File: config.mk
export PLATFORM = asap7
export DESIGN_NAME = syn_loadable_down_counter
export DESIGN_NICKNAME = d
export VERILOG_FILES = /design/src/rtl/syn_loadable_down_counter.sv
export SDC_FILE = /design/constraint.sdc
export NUM_CORES = 1
export LEC_CHECK = 0
export BUFFER_PORTS_ARGS = -buffer_cell BUFx2_ASAP7_75t_R
export CELL_PAD_IN_SITES_DETAIL_PLACEMENT = 0
export CELL_PAD_IN_SITES_GLOBAL_PLACEMENT = 1
export CORE_MARGIN = 1
export CORE_UTILIZATION = 37
export CORNER = WC
export DETAILED_ROUTE_END_ITERATION = 7
export PLACE_DENSITY = 0.87
export SLEW_MARGIN = 20
export SYNTH_ARGS = -nofsm -noshare
export SYNTH_HDL_FRONTEND = slang
export SYNTH_SLANG_ARGS = --single-unit
File: constraint.sdc
# times in ps, capacitances in fF
create_clock -name i_clk -period 362 [get_ports i_clk]
set_input_delay 0 -clock i_clk [delete_from_list [all_inputs] [get_ports i_clk]]
set_output_delay 0 -clock i_clk [all_outputs]
set_load 5 [all_outputs]
File: src/rtl/syn_loadable_down_counter.sv
// syn_loadable_down_counter: loadable down counter/timer with terminal-count pulse and optional auto-reload
module syn_loadable_down_counter #(
    parameter int WIDTH       = 4,
    parameter bit AUTO_RELOAD = 1'b0
) (
    input  logic             i_clk,
    input  logic             i_reset,
    input  logic             i_load,
    input  logic             i_en,
    input  logic [WIDTH-1:0] i_d_in,
    output logic [WIDTH-1:0] o_d_out,
    output logic             o_zero,
    output logic             o_tc,
    output logic             o_busy
);
    typedef enum logic [1:0] {IDLE, COUNT, DONE} state_t;
    state_t           r_state;
    logic [WIDTH-1:0] r_d_out;
    logic [WIDTH-1:0] r_reload;
    logic             r_tc;
    logic             r_busy;
    // count state machine: reset > load > enabled decrement/reload > hold; tc and busy registered alongside
    always_ff @(posedge i_clk) begin
        if (i_reset) begin
            r_state  <= IDLE;
            r_d_out  <= '0;
            r_reload <= '0;
            r_tc     <= 1'b0;
            r_busy   <= 1'b0;
        end else if (i_load) begin
            r_d_out  <= i_d_in;
            r_reload <= i_d_in;
            r_tc     <= 1'b0;
            r_state  <= (i_d_in != '0) ? COUNT : DONE;
            r_busy   <= (i_d_in != '0);
        end else if (r_state == COUNT && i_en) begin
            if (r_d_out > WIDTH'(1)) begin
                r_d_out <= r_d_out - WIDTH'(1);
                r_tc    <= 1'b0;
            end else if (r_d_out == WIDTH'(1)) begin
                r_d_out <= '0;
                r_tc    <= 1'b1;
                if (!AUTO_RELOAD) begin
                    r_state <= DONE;
                    r_busy  <= 1'b0;
                end
            end else begin
                r_d_out <= AUTO_RELOAD ? r_reload : r_d_out;
                r_tc    <= 1'b0;
            end
        end else begin
            r_tc <= 1'b0;
        end
    end
    assign o_d_out = r_d_out;
    assign o_zero  = (r_d_out == '0);
    assign o_tc    = r_tc;
    assign o_busy  = r_busy;
endmodule
# Yosys cells after proc, flatten, opt, wreduce, memory -nomap -nowiden
# Cells that the tools add are included.
[classes]
add_sub_neg = 1
n_mul = 0
div_mod_pow = 0
n_lt_le_gt_ge = 1
n_eq_ne = 3
n_shift = 0
mux = 14
n_bitwise = 1
reduce_logical = 9
[ops]
columns = ["operator", "count"]
rows = [
  ["4-bit two-way mux", 4],
  ["2-bit two-way mux", 5],
  ["1-bit two-way mux", 5],
  ["4-bit by 1-bit equality test with 1-bit output (second input constant)", 1],
  ["4-bit by 1-bit greater-than comparator with 1-bit output (second input constant)", 1],
  ["4-bit zero test", 1],
  ["2-bit nonzero test", 2],
  ["4-bit nonzero test", 1],
  ["4-bit OR reduction", 1],
  ["4-bit by 1-bit subtractor with 4-bit output (second input constant)", 1],
  ["3-bit AND reduction", 1],
  ["3-bit nonzero test", 1],
  ["2-bit by 1-bit equality test with 1-bit output (second input constant)", 1],
  ["2-bit inequality test (second input constant)", 1],
  ["2-bit AND reduction", 1],
  ["1-bit logical AND", 1],
  ["1-bit NOT", 1],
]
[word_totals]
reg_bits = 8
latch_bits = 0
mem_bits_rw = 0
romBits = 0
input_bits = 8
output_inout_bits = 7
elab_cells = 33
mem_count = 0

# Logic depth before layout (Yosys ltp)
# Gate-level depths: netlist of run 1.
[depth]
depth_word = 5
mapped_depth = 6

# Worst setup path before layout of run 1
# OpenSTA, ideal clock, no wires.
[synth_path]
path_type = "reg2reg"
from = "reg r_d_out[2] (netlist: o_d_out[2])"
to = "reg r_d_out[1] (netlist: o_d_out[1])"
setup_time_ps = 27.3
arrival_ps = 313.5
t_required_ps = 334.7
setup_slack_ps = 21.2
stages_incl_launch_ff = 6
n_path_buf = 1
synth_period_minus_slack_ps = 340.8
path_cell_list = "DFFHQNx1 > AND4x2 > OR4x1 > OAI22x1 > OA211x2 > BUFx3"
[synth_via]
elab_chain_cells = 4
word_cells_on_any_way = 7
cone_classes = "order compare: 1; eq/ne: 1; mux: 3; reduce/logical: 2"
[synth_rtl]
columns = ["element", "line_no", "source"]
rows = [
  ["start, declared", "18", "logic [WIDTH-1:0] r_d_out;"],
  ["start signal, assigned", "31", "r_d_out <= i_d_in;"],
  ["start signal, assigned", "38", "r_d_out <= r_d_out - WIDTH'(1);"],
  ["start signal, assigned", "48", "r_d_out <= AUTO_RELOAD ? r_reload : r_d_out;"],
  ["4-bit by 1-bit greater-than comparator with 1-bit output", "37", "if (r_d_out > WIDTH'(1)) begin"],
  ["4-bit two-way mux", "37", ""],
  ["4-bit two-way mux", "36", "end else if (r_state == COUNT && i_en) begin"],
  ["4-bit two-way mux", "30", "end else if (i_load) begin"],
]
# Parallel ways exist; a longest one is shown, timed or not. The select of a mux whose other input is x is not followed.
# A chain may end at the register's enable or synchronous reset.

# Final worst setup path of run 1
[layout_path]
from = "reg r_d_out[2] (netlist: o_d_out[2])"
to = "reg r_d_out[2] (netlist: o_d_out[2])"
[layout_via]
elab_chain_cells = 4
word_cells_on_any_way = 8
cone_classes = "add/sub: 1; order compare: 1; eq/ne: 1; mux: 3; reduce/logical: 2"
[layout_rtl]
columns = ["element", "line_no"]
rows = [
  ["4-bit by 1-bit subtractor with 4-bit output / 4-bit by 1-bit greater-than comparator with 1-bit output (equally long branches)", "38, 37"],
  ["4-bit two-way mux", "37"],
  ["4-bit two-way mux", "36"],
  ["4-bit two-way mux", "30"],
]
# Parallel ways exist; a longest one is shown, timed or not. The select of a mux whose other input is x is not followed.

==> run metrics, run 1 <==
critical-path cell list=AND4x2 -> OR4x1 -> OA211x2 -> AOI211x1; die area=37.58 um2; M3 Use GR=around 8.2%; DRC Markers=0; Max-Cap Viols=0; router iterations before antenna repair=1; Worst EP required=398 ps; hold path startpoint=i_load; Crit. Startpoint=o_d_out[2]$_SDFFE_PP0P_; R2R Path End=o_d_out[2]$_SDFFE_PP0P_; CP peak stage delay=104 ps; global-route usage over all layers=4.526%; Initial Utilization=37.98%; # setup viols final=0; Antenna Cells=0; startpoint types=flop; Initial DRC Count=0; Core Footprint=16.62 um2; Hold Vio Cnt, Final=0; Reg-to-Reg Start=o_d_out[2]$_SDFFE_PP0P_; Clk Latency, worst-skew pair=approximately 54 ps; Root Driver=BUFx2; clk buf depth=2; Syn Nets=between 60 and 70; critical path arrival=~360 ps; Worst setup EP type=flop; Mapped Area=6.313 um2; fraction of layout cells with a size suffix above 1=43.06%; clk_skew=3.260 ps; CP max stage cell=DFFHQNx1; period utilisation layout=89.17%; TritonCTS clock tree=done; Clock Pin Slew Worst Setup and Hold Paths=23 ps; crit path max fanout=6; Tmin final=about 320 ps; clock sinks=7; FF-to-FF path depth=4; ANT nets after route=0; Mapped Cells=53; Routed WL=116 um; first-pass GRT wire length=194 um; P per Cell Area=5933 mW/mm2; setup TNS=0 ps; #FFs+latches synth=7; grt ovf=0; VDD IR-drop max=0.8912 mV; Die Ht=about 6 um; Worst slew margin=75.34%; IO Pins=15; Seq/Total Area, Yosys=32.33%; Avg WL per Cell=about 1.1 um; Core Rows=15; DP HPWL=around 100 um; placer's final routability congestion estimate=0.4805; fmax=roughly 3100 MHz; # H-tree levels=1; fin. max-slew vios=0; gr busiest metal=M2; RSZ-0062 raised after global routing=false; Core Util, Final=50.61%; Vias=roughly 540; Final Net Count=around 80; status=complete, no violations; chip width=6.130 um; Hold Crit Endpoint=o_d_out[2]$_SDFFE_PP0P_; M4 Use GR=1.537%; reg2reg setup slack=39 ps; Hold Crit Class=primary input to flop; Mean Syn Cell Area=0.1191 um2; Via-to-Cell Ratio=5.265; Yosys warning total=1; number of global-route vias before repair=506; Area Overhead vs Synth=33.26%; CTS buffer count=3; worst slew pin tran=78.90 ps; WS Path Type=flop to flop; post-synthesis cell type count=23; pin count of the biggest net entering global routing=11; IO buf count=14; LEAKAGE=85.78 nW; routing usage on M2=slightly below 9%; Min-Delay Path Depth=3
[logic make-up (layout without fill, tap and decap cells)]
logic type             after synthesis  count (layout)  synth area share, %
AOI/OAI and AO/OA                   10              10                19.63
buffers and inverters               15              34                14.78
DFF                                  7               7                32.33
and+or+nand+nor                     21              21                33.26
[how the worst max path moves through the flow]
stage	endpoint	slack, ps	depth (start not counted)
global placement	o_d_out[2]$_SDFFE_PP0P_	40	4
detailed placement	o_d_out[2]$_SDFFE_PP0P_	36	4
floorplan	o_d_out[1]$_SDFFE_PP0P_	21	5
CTS	o_d_out[2]$_SDFFE_PP0P_	40	4
finish	o_d_out[2]$_SDFFE_PP0P_	39	4
global route	o_d_out[2]$_SDFFE_PP0P_	30	4
[critical path: cells and delay by family (launching register included)]
kind               cells  cell delay [ps]
AOI/OAI and AO/OA      2               79
DFF                    1              104
and+or+nand+nor        2              121
[power breakdown]
group | switching [mW] | internal [mW]
Combinational | 0.00757 | 0.00652
Clock | 0.00635 | 0.00863
Sequential | 0.00147 | 0.0193
Total | 0.0154 | 0.0344
[routing by layer]
metal	up-vias	routed length, um
M1	224	-
M2	258	39
M3	45	52
M4	10	16
M5	0	8
M6	0	0
M7	-	0
[registers in the layout, summed over array words and instances (netlist names)]
register  flops
o_d_out       4
o_tc          1
o_busy        1
r_state       1
[synth_stat cells]
library cell / number / area, um2
AND4x2: 1 / 0.1166
AND3x1: 2 / 0.1750
AND5x1: 2 / 0.2333
OR5x1: 2 / 0.2333
AND2x2: 1 / 0.08748
NAND3x1: 1 / 0.1604
NAND2x1: 3 / 0.2624
AOI21x1: 2 / 0.2333
BUFx3: 1 / 0.08748
BUFx2: 1 / 0.07290
AO21x1: 1 / 0.08748
AND4x1: 1 / 0.1021
OA211x2: 4 / 0.4666
AO22x1: 1 / 0.1312
DFFHQNx1: 7 / 2.041
BUFx6f: 2 / 0.2916
OAI22x1: 1 / 0.1458
OR2x2: 2 / 0.1750
OR3x1: 3 / 0.2624
INVx1: 11 / 0.4811
NOR2x1: 1 / 0.08748
OR4x1: 2 / 0.2041
AOI211x1: 1 / 0.1750
[cell usage in the layout, fill, tap and decap left out, drive strengths merged]
cell type | netlist | routed
OR4 | 2 | 2
AOI211 | 1 | 1
AND5 | 2 | 2
NOR2 | 1 | 1
NAND2 | 3 | 3
AO21 | 1 | 1
NAND3 | 1 | 1
AND2 | 1 | 1
OAI22 | 1 | 1
OR5 | 2 | 2
OA211 | 4 | 4
AOI21 | 2 | 2
BUF | 4 | 23
INV | 11 | 11
DFFHQN | 7 | 7
OR3 | 3 | 3
AND3 | 2 | 2
AO22 | 1 | 1
OR2 | 2 | 2
AND4 | 2 | 2
[area by class of cell]
class	count	area (um2)
Clock buffer	4	0.2916
Sequential cell	7	2.041
Inverter	11	0.4811
Multi-Input combinational cell	31	3.339
Tap cell	30	0.8748
Fill cell	97	8.209
Timing Repair Buffer	19	1.385
[repair_timing]
| item | 4_1_cts | 5_1_grt |
|---|---|---|
| endpoints found under the hold margin | 4 | 0 |
| gates resized for setup | 0 | 0 |
| setup buffers | 0 | 0 |
| hold buffers | 3 | 0 |
[through the flow]
| step | instances | instance area [um2] | setup WS [ps] | hold WS (ps) | power [mW] |
|---|---|---|---|---|---|
| after floorplan | 53 | 6.313 | 21.19 | -8.678 | 0.03225 |
| after global placement | 95 | 7.902 | 39.64 | 27.42 | 0.03512 |
| after detailed placement | 95 | 7.902 | 36.31 | 27.07 | 0.03510 |
| after CTS | 102 | 8.413 | 39.99 | 6.183 | 0.05015 |
| after global routing | 102 | 8.413 | 30.08 | 6.451 | 0.05161 |
| final | 102 | 8.413 | 39.21 | 6.112 | 0.04991 |
Note: power is estimated with default switching activity, not from simulation.
==> inputs of run 2 (changes only) <==
Settings changed: PLACE_DENSITY 0.87 to 0.85.
==> run metrics, run 2 (same netlist as run 1, synthesis figures left out) <==
status=complete, no violations; Hold Vio Cnt, Final=0 (unchanged); Worst setup EP type=flop; CP peak stage delay=111 ps (+6 ps); commonest non-fill, non-tap cell in the layout=BUFx2; Max-Cap Viols=0 (unchanged); Antenna Cells=0 (unchanged); Crit. Startpoint=o_d_out[1]$_SDFFE_PP0P_; M2 wire length=45 um (+15%); die area=37.58 um2 (unchanged); M4 Wirelength=19 um (+19%); LEAKAGE=84.75 nW (-1.2%); clock network power share=30.6% (+0.6 points); Worst EP required=398 ps (about the same); DP HPWL=97 um (-2.6%); CP max stage cell=DFFHQNx1; CTS buffer count=3 (unchanged); Initial DRC Count=18 (+18); fin. max-slew vios=0 (unchanged); fmax=3016 MHz (-2.7%); router iterations before antenna repair=2 (+1); Initial Utilization=37.98% (unchanged); filler instances=105 (+8.2%); sequential group share of total power=41.6% (about the same); IO Pins=15 (unchanged); RSZ-0062 raised after global routing=false; Total Power=50.12 uW (+0.42%); switching part of the total power=31.42% (+0.60 points); Comb power frac=27.8% (-0.6 points); Setup crit end=o_d_out[2]$_SDFFE_PP0P_; Tmin final=331.6 ps (+8.824 ps); M3 WL=48 um (-7.7%); P per Cell Area=6010 mW/mm2 (+1.3%); commonest cells after routing, fill and taps aside=22 x BUFx2, 11 x INVx1, 7 x DFFHQNx1; chip width=6.130 um (unchanged); Routed WL=119 um (+2.6%); hold path startpoint=i_load; DRC Markers=0 (unchanged); placer's final routability congestion estimate=0.4833 (+0.58%); VDD IR-drop max=1.281 mV (+44%); setup TNS=0 ps (unchanged); Core Footprint=16.62 um2 (unchanged); Vias=542 (+0.93%); Avg WL per Cell=1.178 um (+3.6%); Die Ht=6.130 um (unchanged); # setup viols final=0 (unchanged); Clock Pin Slew Worst Setup and Hold Paths=23 ps (about the same); FF-to-FF path depth=4 (unchanged); period utilisation layout=91.61% (+2.4 points); first-pass GRT wire length=199 um (+2.6%); Clk Latency, worst-skew pair=55 ps (about the same); global-route usage over all layers=4.424% (-0.10 points); TritonCTS clock tree=done; WS Path Type=flop to flop; critical path arrival=368 ps (+9 ps); grt ovf=0 (unchanged); Root Driver=BUFx2; startpoint types=flop; CTS resizes=0 (unchanged); R2R Path End=o_d_out[2]$_SDFFE_PP0P_; # H-tree levels=1 (unchanged); Reg-to-Reg Start=o_d_out[1]$_SDFFE_PP0P_; clk_skew=2.653 ps (-0.6070 ps); Core Rows=15 (unchanged); clk buf depth=2 (unchanged); crit path max fanout=6 (unchanged); ANT nets after route=0 (unchanged); Via-to-Cell Ratio=5.366 (+1.9%); reg2reg setup slack=30 ps (-9 ps); Final Net Count=80 (-1.2%); Hold Crit Class=primary input to flop; P_int=34.29 uW (-0.44%); number of global-route vias before repair=478 (-5.5%); worst slew pin tran=90.54 ps (+11.64 ps); pin count of the biggest net entering global routing=11 (unchanged); switching pwr=15.75 uW (+2.4%); fraction of layout cells with a size suffix above 1=42.25% (-0.80 points); Worst slew margin=71.71% (-3.6 points); critical-path cell list=AND4x2 -> OR4x1 -> OA211x2 -> AOI211x1; max reg flops=4 (unchanged); IO buf count=14 (unchanged); clock sinks=7 (unchanged); Area Overhead vs Synth=32.10%
run 2: changes by cell type in the layout (fill, tap and decap cells not counted), sizes merged:
| cell | change |
|---|---|
| BUF | -1 |
run 2: metal layers:
metal / track usage (%) / vias up / share of wire (%)
M1: - / 222 / -
M5: 3.277 / 0 / 4.2
M4: 1.655 / 5 / 16
M2: 10.13 / 277 / 38
M6: 0 / 0 / 0
M3: 7.104 / 38 / 40
M7: 0 / - / 0
run 2: how the worst min path moves through the flow:
stage,slack (ps),end,depth (start not counted)
global route,8,o_d_out[3]$_SDFFE_PP0P_,3
global placement,27,o_busy$_SDFFE_PP0P_,2
detailed placement,27,o_busy$_SDFFE_PP0P_,2
CTS,5,o_d_out[2]$_SDFFE_PP0P_,3
finish,6,o_d_out[2]$_SDFFE_PP0P_,3
floorplan,-9,o_busy$_SDFFE_PP0P_,1
run 2: final cells by class:
cell class / count / area [um2] / area share (%)
Inverter: 11 / 0.4811 / 5.769
Clock buffer: 4 / 0.2916 / 3.497
Tap cell: 30 / 0.8748 / 10.49
Multi-Input combinational cell: 31 / 3.339 / 40.03
Sequential cell: 7 / 2.041 / 24.48
Timing Repair Buffer: 18 / 1.312 / 15.73
run 2: stage by stage:
stage | cell area [um2] | hold WS (ps) | cells | utilization (%) | setup WS (ps)
after CTS | 8.340 | 5.366 | 101 | 50.18 | 30.37
after detailed placement | 7.829 | 27.18 | 94 | 47.11 | 26.94
after global routing | 8.340 | 7.859 | 101 | 50.18 | 19.96
final | 8.340 | 5.667 | 101 | 50.18 | 30.38
after global placement | 7.829 | 27.07 | 94 | 47.11 | 30.27
after floorplan | 6.313 | -8.678 | 53 | - | 21.19
run 2: worst max-delay path: cells and delay by family, from the launching register on:
family | cells | cell delay [ps]
flip-flops | 1 | 111
AND/OR/NAND/NOR | 2 | 123
AO/OA/AOI/OAI | 2 | 79
run 2: what timing repair did:
item | in CTS | in global routing
hold buffers | 3 | 0
setup buffers | 0 | 0
hold endpoints to repair | 4 | 0
run 2: power by group through the flow:
stage	clock network (mW)	registers, mW	logic [mW]
after floorplan	0	0.0210	0.0112
after global placement	0	0.0214	0.0135
after detailed placement	0	0.0214	0.0135
after CTS	0.0155	0.0209	0.0140
after global routing	0.0161	0.0210	0.0146
final	0.0153	0.0209	0.0139
==> inputs of run 3 (changes only) <==
Settings changed: CORE_AREA set to 1 1 5.1 5.3, CORE_MARGIN 1 to unset, CORE_UTILIZATION 37 to unset, DIE_AREA set to 0 0 6.1 6.3, PLACE_DENSITY 0.85 to 0.88.
Clock period 362 ps to 430 ps, I/O delays scaled along.
==> run metrics, run 3 (same netlist as run 1, synthesis figures left out) <==
VDD IR-drop max=0.9709 mV (-24%); clk_skew=2.998 ps (+0.3443 ps); ANT nets after route=0 (unchanged); Routed WL=114 um (-4.2%); Worst EP required=464 ps (+66 ps); # H-tree levels=1 (unchanged); number of global-route vias before repair=515 (+7.7%); filler instances=102 (-2.9%); M4 Wirelength=18 um (-5.3%); Core Footprint=16.40 um2 (-1.3%); M2 wire length=42 um (-6.7%); # setup viols final=0 (unchanged); clock sinks=7 (unchanged); crit path max fanout=6 (unchanged); TritonCTS clock tree=done; global-route usage over all layers=4.057% (-0.37 points); P per Cell Area=5033 mW/mm2 (-16%); setup TNS=0 ps (unchanged); fraction of layout cells with a size suffix above 1=41.43% (-0.82 points); Hold Vio Cnt, Final=0 (unchanged); CTS buffer count=3 (unchanged); IO buf count=14 (unchanged); DP HPWL=89.90 um (-7.3%); Total Power=41.61 uW (-17%); clk buf depth=2 (unchanged); first-pass GRT wire length=197 um (-1.0%); Via-to-Cell Ratio=5.490 (+2.3%); max reg flops=4 (unchanged); Min-Delay Path Depth=3 (unchanged); Reg-to-Reg Start=o_d_out[1]$_SDFFE_PP0P_; worst slew pin tran=90.36 ps (-0.1822 ps); Clk Latency, worst-skew pair=54 ps (about the same); Area Overhead vs Synth=30.95%; LEAKAGE=83.72 nW (-1.2%); Die Ht=6.300 um (+2.8%); reg2reg setup slack=97 ps (+66 ps); Initial Utilization=38.49% (+0.51 points); Core Rows=15 (unchanged); hold_buf cts=3 (unchanged); startpoint types=flop; grt ovf=0 (unchanged); hold path startpoint=i_load; Tmin final=333.4 ps (+1.771 ps); fin. max-slew vios=0 (unchanged); Final Net Count=79 (-1.3%); Max-Cap Viols=0 (unchanged); router iterations before antenna repair=4 (+2); WS Path Type=flop to flop; RSZ-0062 raised after global routing=false; chip width=6.100 um (-0.49%); DRC Markers=0 (unchanged); placer's final routability congestion estimate=0.4683 (-3.1%); pin count of the biggest net entering global routing=11 (unchanged); Hold Crit Class=primary input to flop; M3 WL=48 um (unchanged); Clock Pin Slew Worst Setup and Hold Paths=22 ps (about the same); Worst setup EP type=flop; die area=38.43 um2 (+2.3%); Worst slew margin=71.76% (about the same); critical path arrival=368 ps (about the same); FF-to-FF path depth=4 (unchanged); Vias=549 (+1.3%); Initial DRC Count=20 (+2); Antenna Cells=0 (unchanged); Finished Cell Area=8.267 um2 (-0.87%); fmax=3000 MHz (-0.53%); R2R Path End=o_d_out[2]$_SDFFE_PP0P_; period utilisation layout=77.53% (-14 points); CTS resizes=0 (unchanged); Hold Crit Endpoint=o_d_out[2]$_SDFFE_PP0P_; Avg WL per Cell=1.140 um (-3.2%); Root Driver=BUFx2; status=complete, no violations; commonest cells after routing, fill and taps aside=21 x BUFx2, 11 x INVx1, 7 x DFFHQNx1; IO Pins=15 (unchanged); Post-CTS Setup Bufs=0 (unchanged); commonest non-fill, non-tap cell in the layout=BUFx2; Placed Area=7.757 um2 (-0.93%)
[run 3: per-stage QoR]
step | instances | hold slack [ps] | setup slack [ps] | utilization, %
2_1_floorplan | 53 | -8.678 | 89.19 | -
3_3_place_gp | 93 | 26.53 | 97.92 | 47.29
3_5_place_dp | 93 | 27.22 | 95.46 | 47.29
4_1_cts | 100 | 6.405 | 98.24 | 50.40
5_1_grt | 100 | 5.841 | 90.49 | 50.40
6_report | 100 | 7.034 | 96.61 | 50.40
[run 3: critical path, cell delays in order (launching register included)]
cell	delay (ps)
DFFHQNx1	110
AND4x2	49
OR4x1	75
OA211x2	58
AOI211x1	22
[run 3: per-layer routing]
metal  global-route usage (%)  part of all wire, %
M4                      1.261                   16
M6                          0                    0
M5                      2.938                  4.4
M2                      9.295                   37
M3                      6.672                   42
M7                          0                    0
[run 3: area by class of cell]
class	instances	area (um2)	share of cell area [%]
clock buffers	4	0.2916	3.527
inverters	11	0.4811	5.820
multi-input cells	31	3.339	40.39
flip-flops and latches	7	2.041	24.69
well taps	30	0.8748	10.58
repair buffers	17	1.239	14.99
[run 3: how the worst max path moves through the flow]
stage	start	end	slack (ps)	depth (start not counted)
after floorplan	o_d_out[2]$_SDFFE_PP0P_	o_d_out[1]$_SDFFE_PP0P_	89	5
after global placement	o_d_out[1]$_SDFFE_PP0P_	o_d_out[2]$_SDFFE_PP0P_	98	4
after detailed placement	o_d_out[1]$_SDFFE_PP0P_	o_d_out[2]$_SDFFE_PP0P_	95	4
after CTS	o_d_out[1]$_SDFFE_PP0P_	o_d_out[2]$_SDFFE_PP0P_	98	4
after global routing	o_d_out[1]$_SDFFE_PP0P_	o_d_out[2]$_SDFFE_PP0P_	90	4
final	o_d_out[1]$_SDFFE_PP0P_	o_d_out[2]$_SDFFE_PP0P_	97	4
[run 3: power by group]
| part | internal, mW | total [mW] | switching, mW |
|---|---|---|---|
| registers | 0.0162 | 0.0177 | 0.00144 |
| clock network | 0.00727 | 0.0125 | 0.00525 |
| logic | 0.00524 | 0.0114 | 0.00609 |
| total | 0.0287 | 0.0416 | 0.0128 |
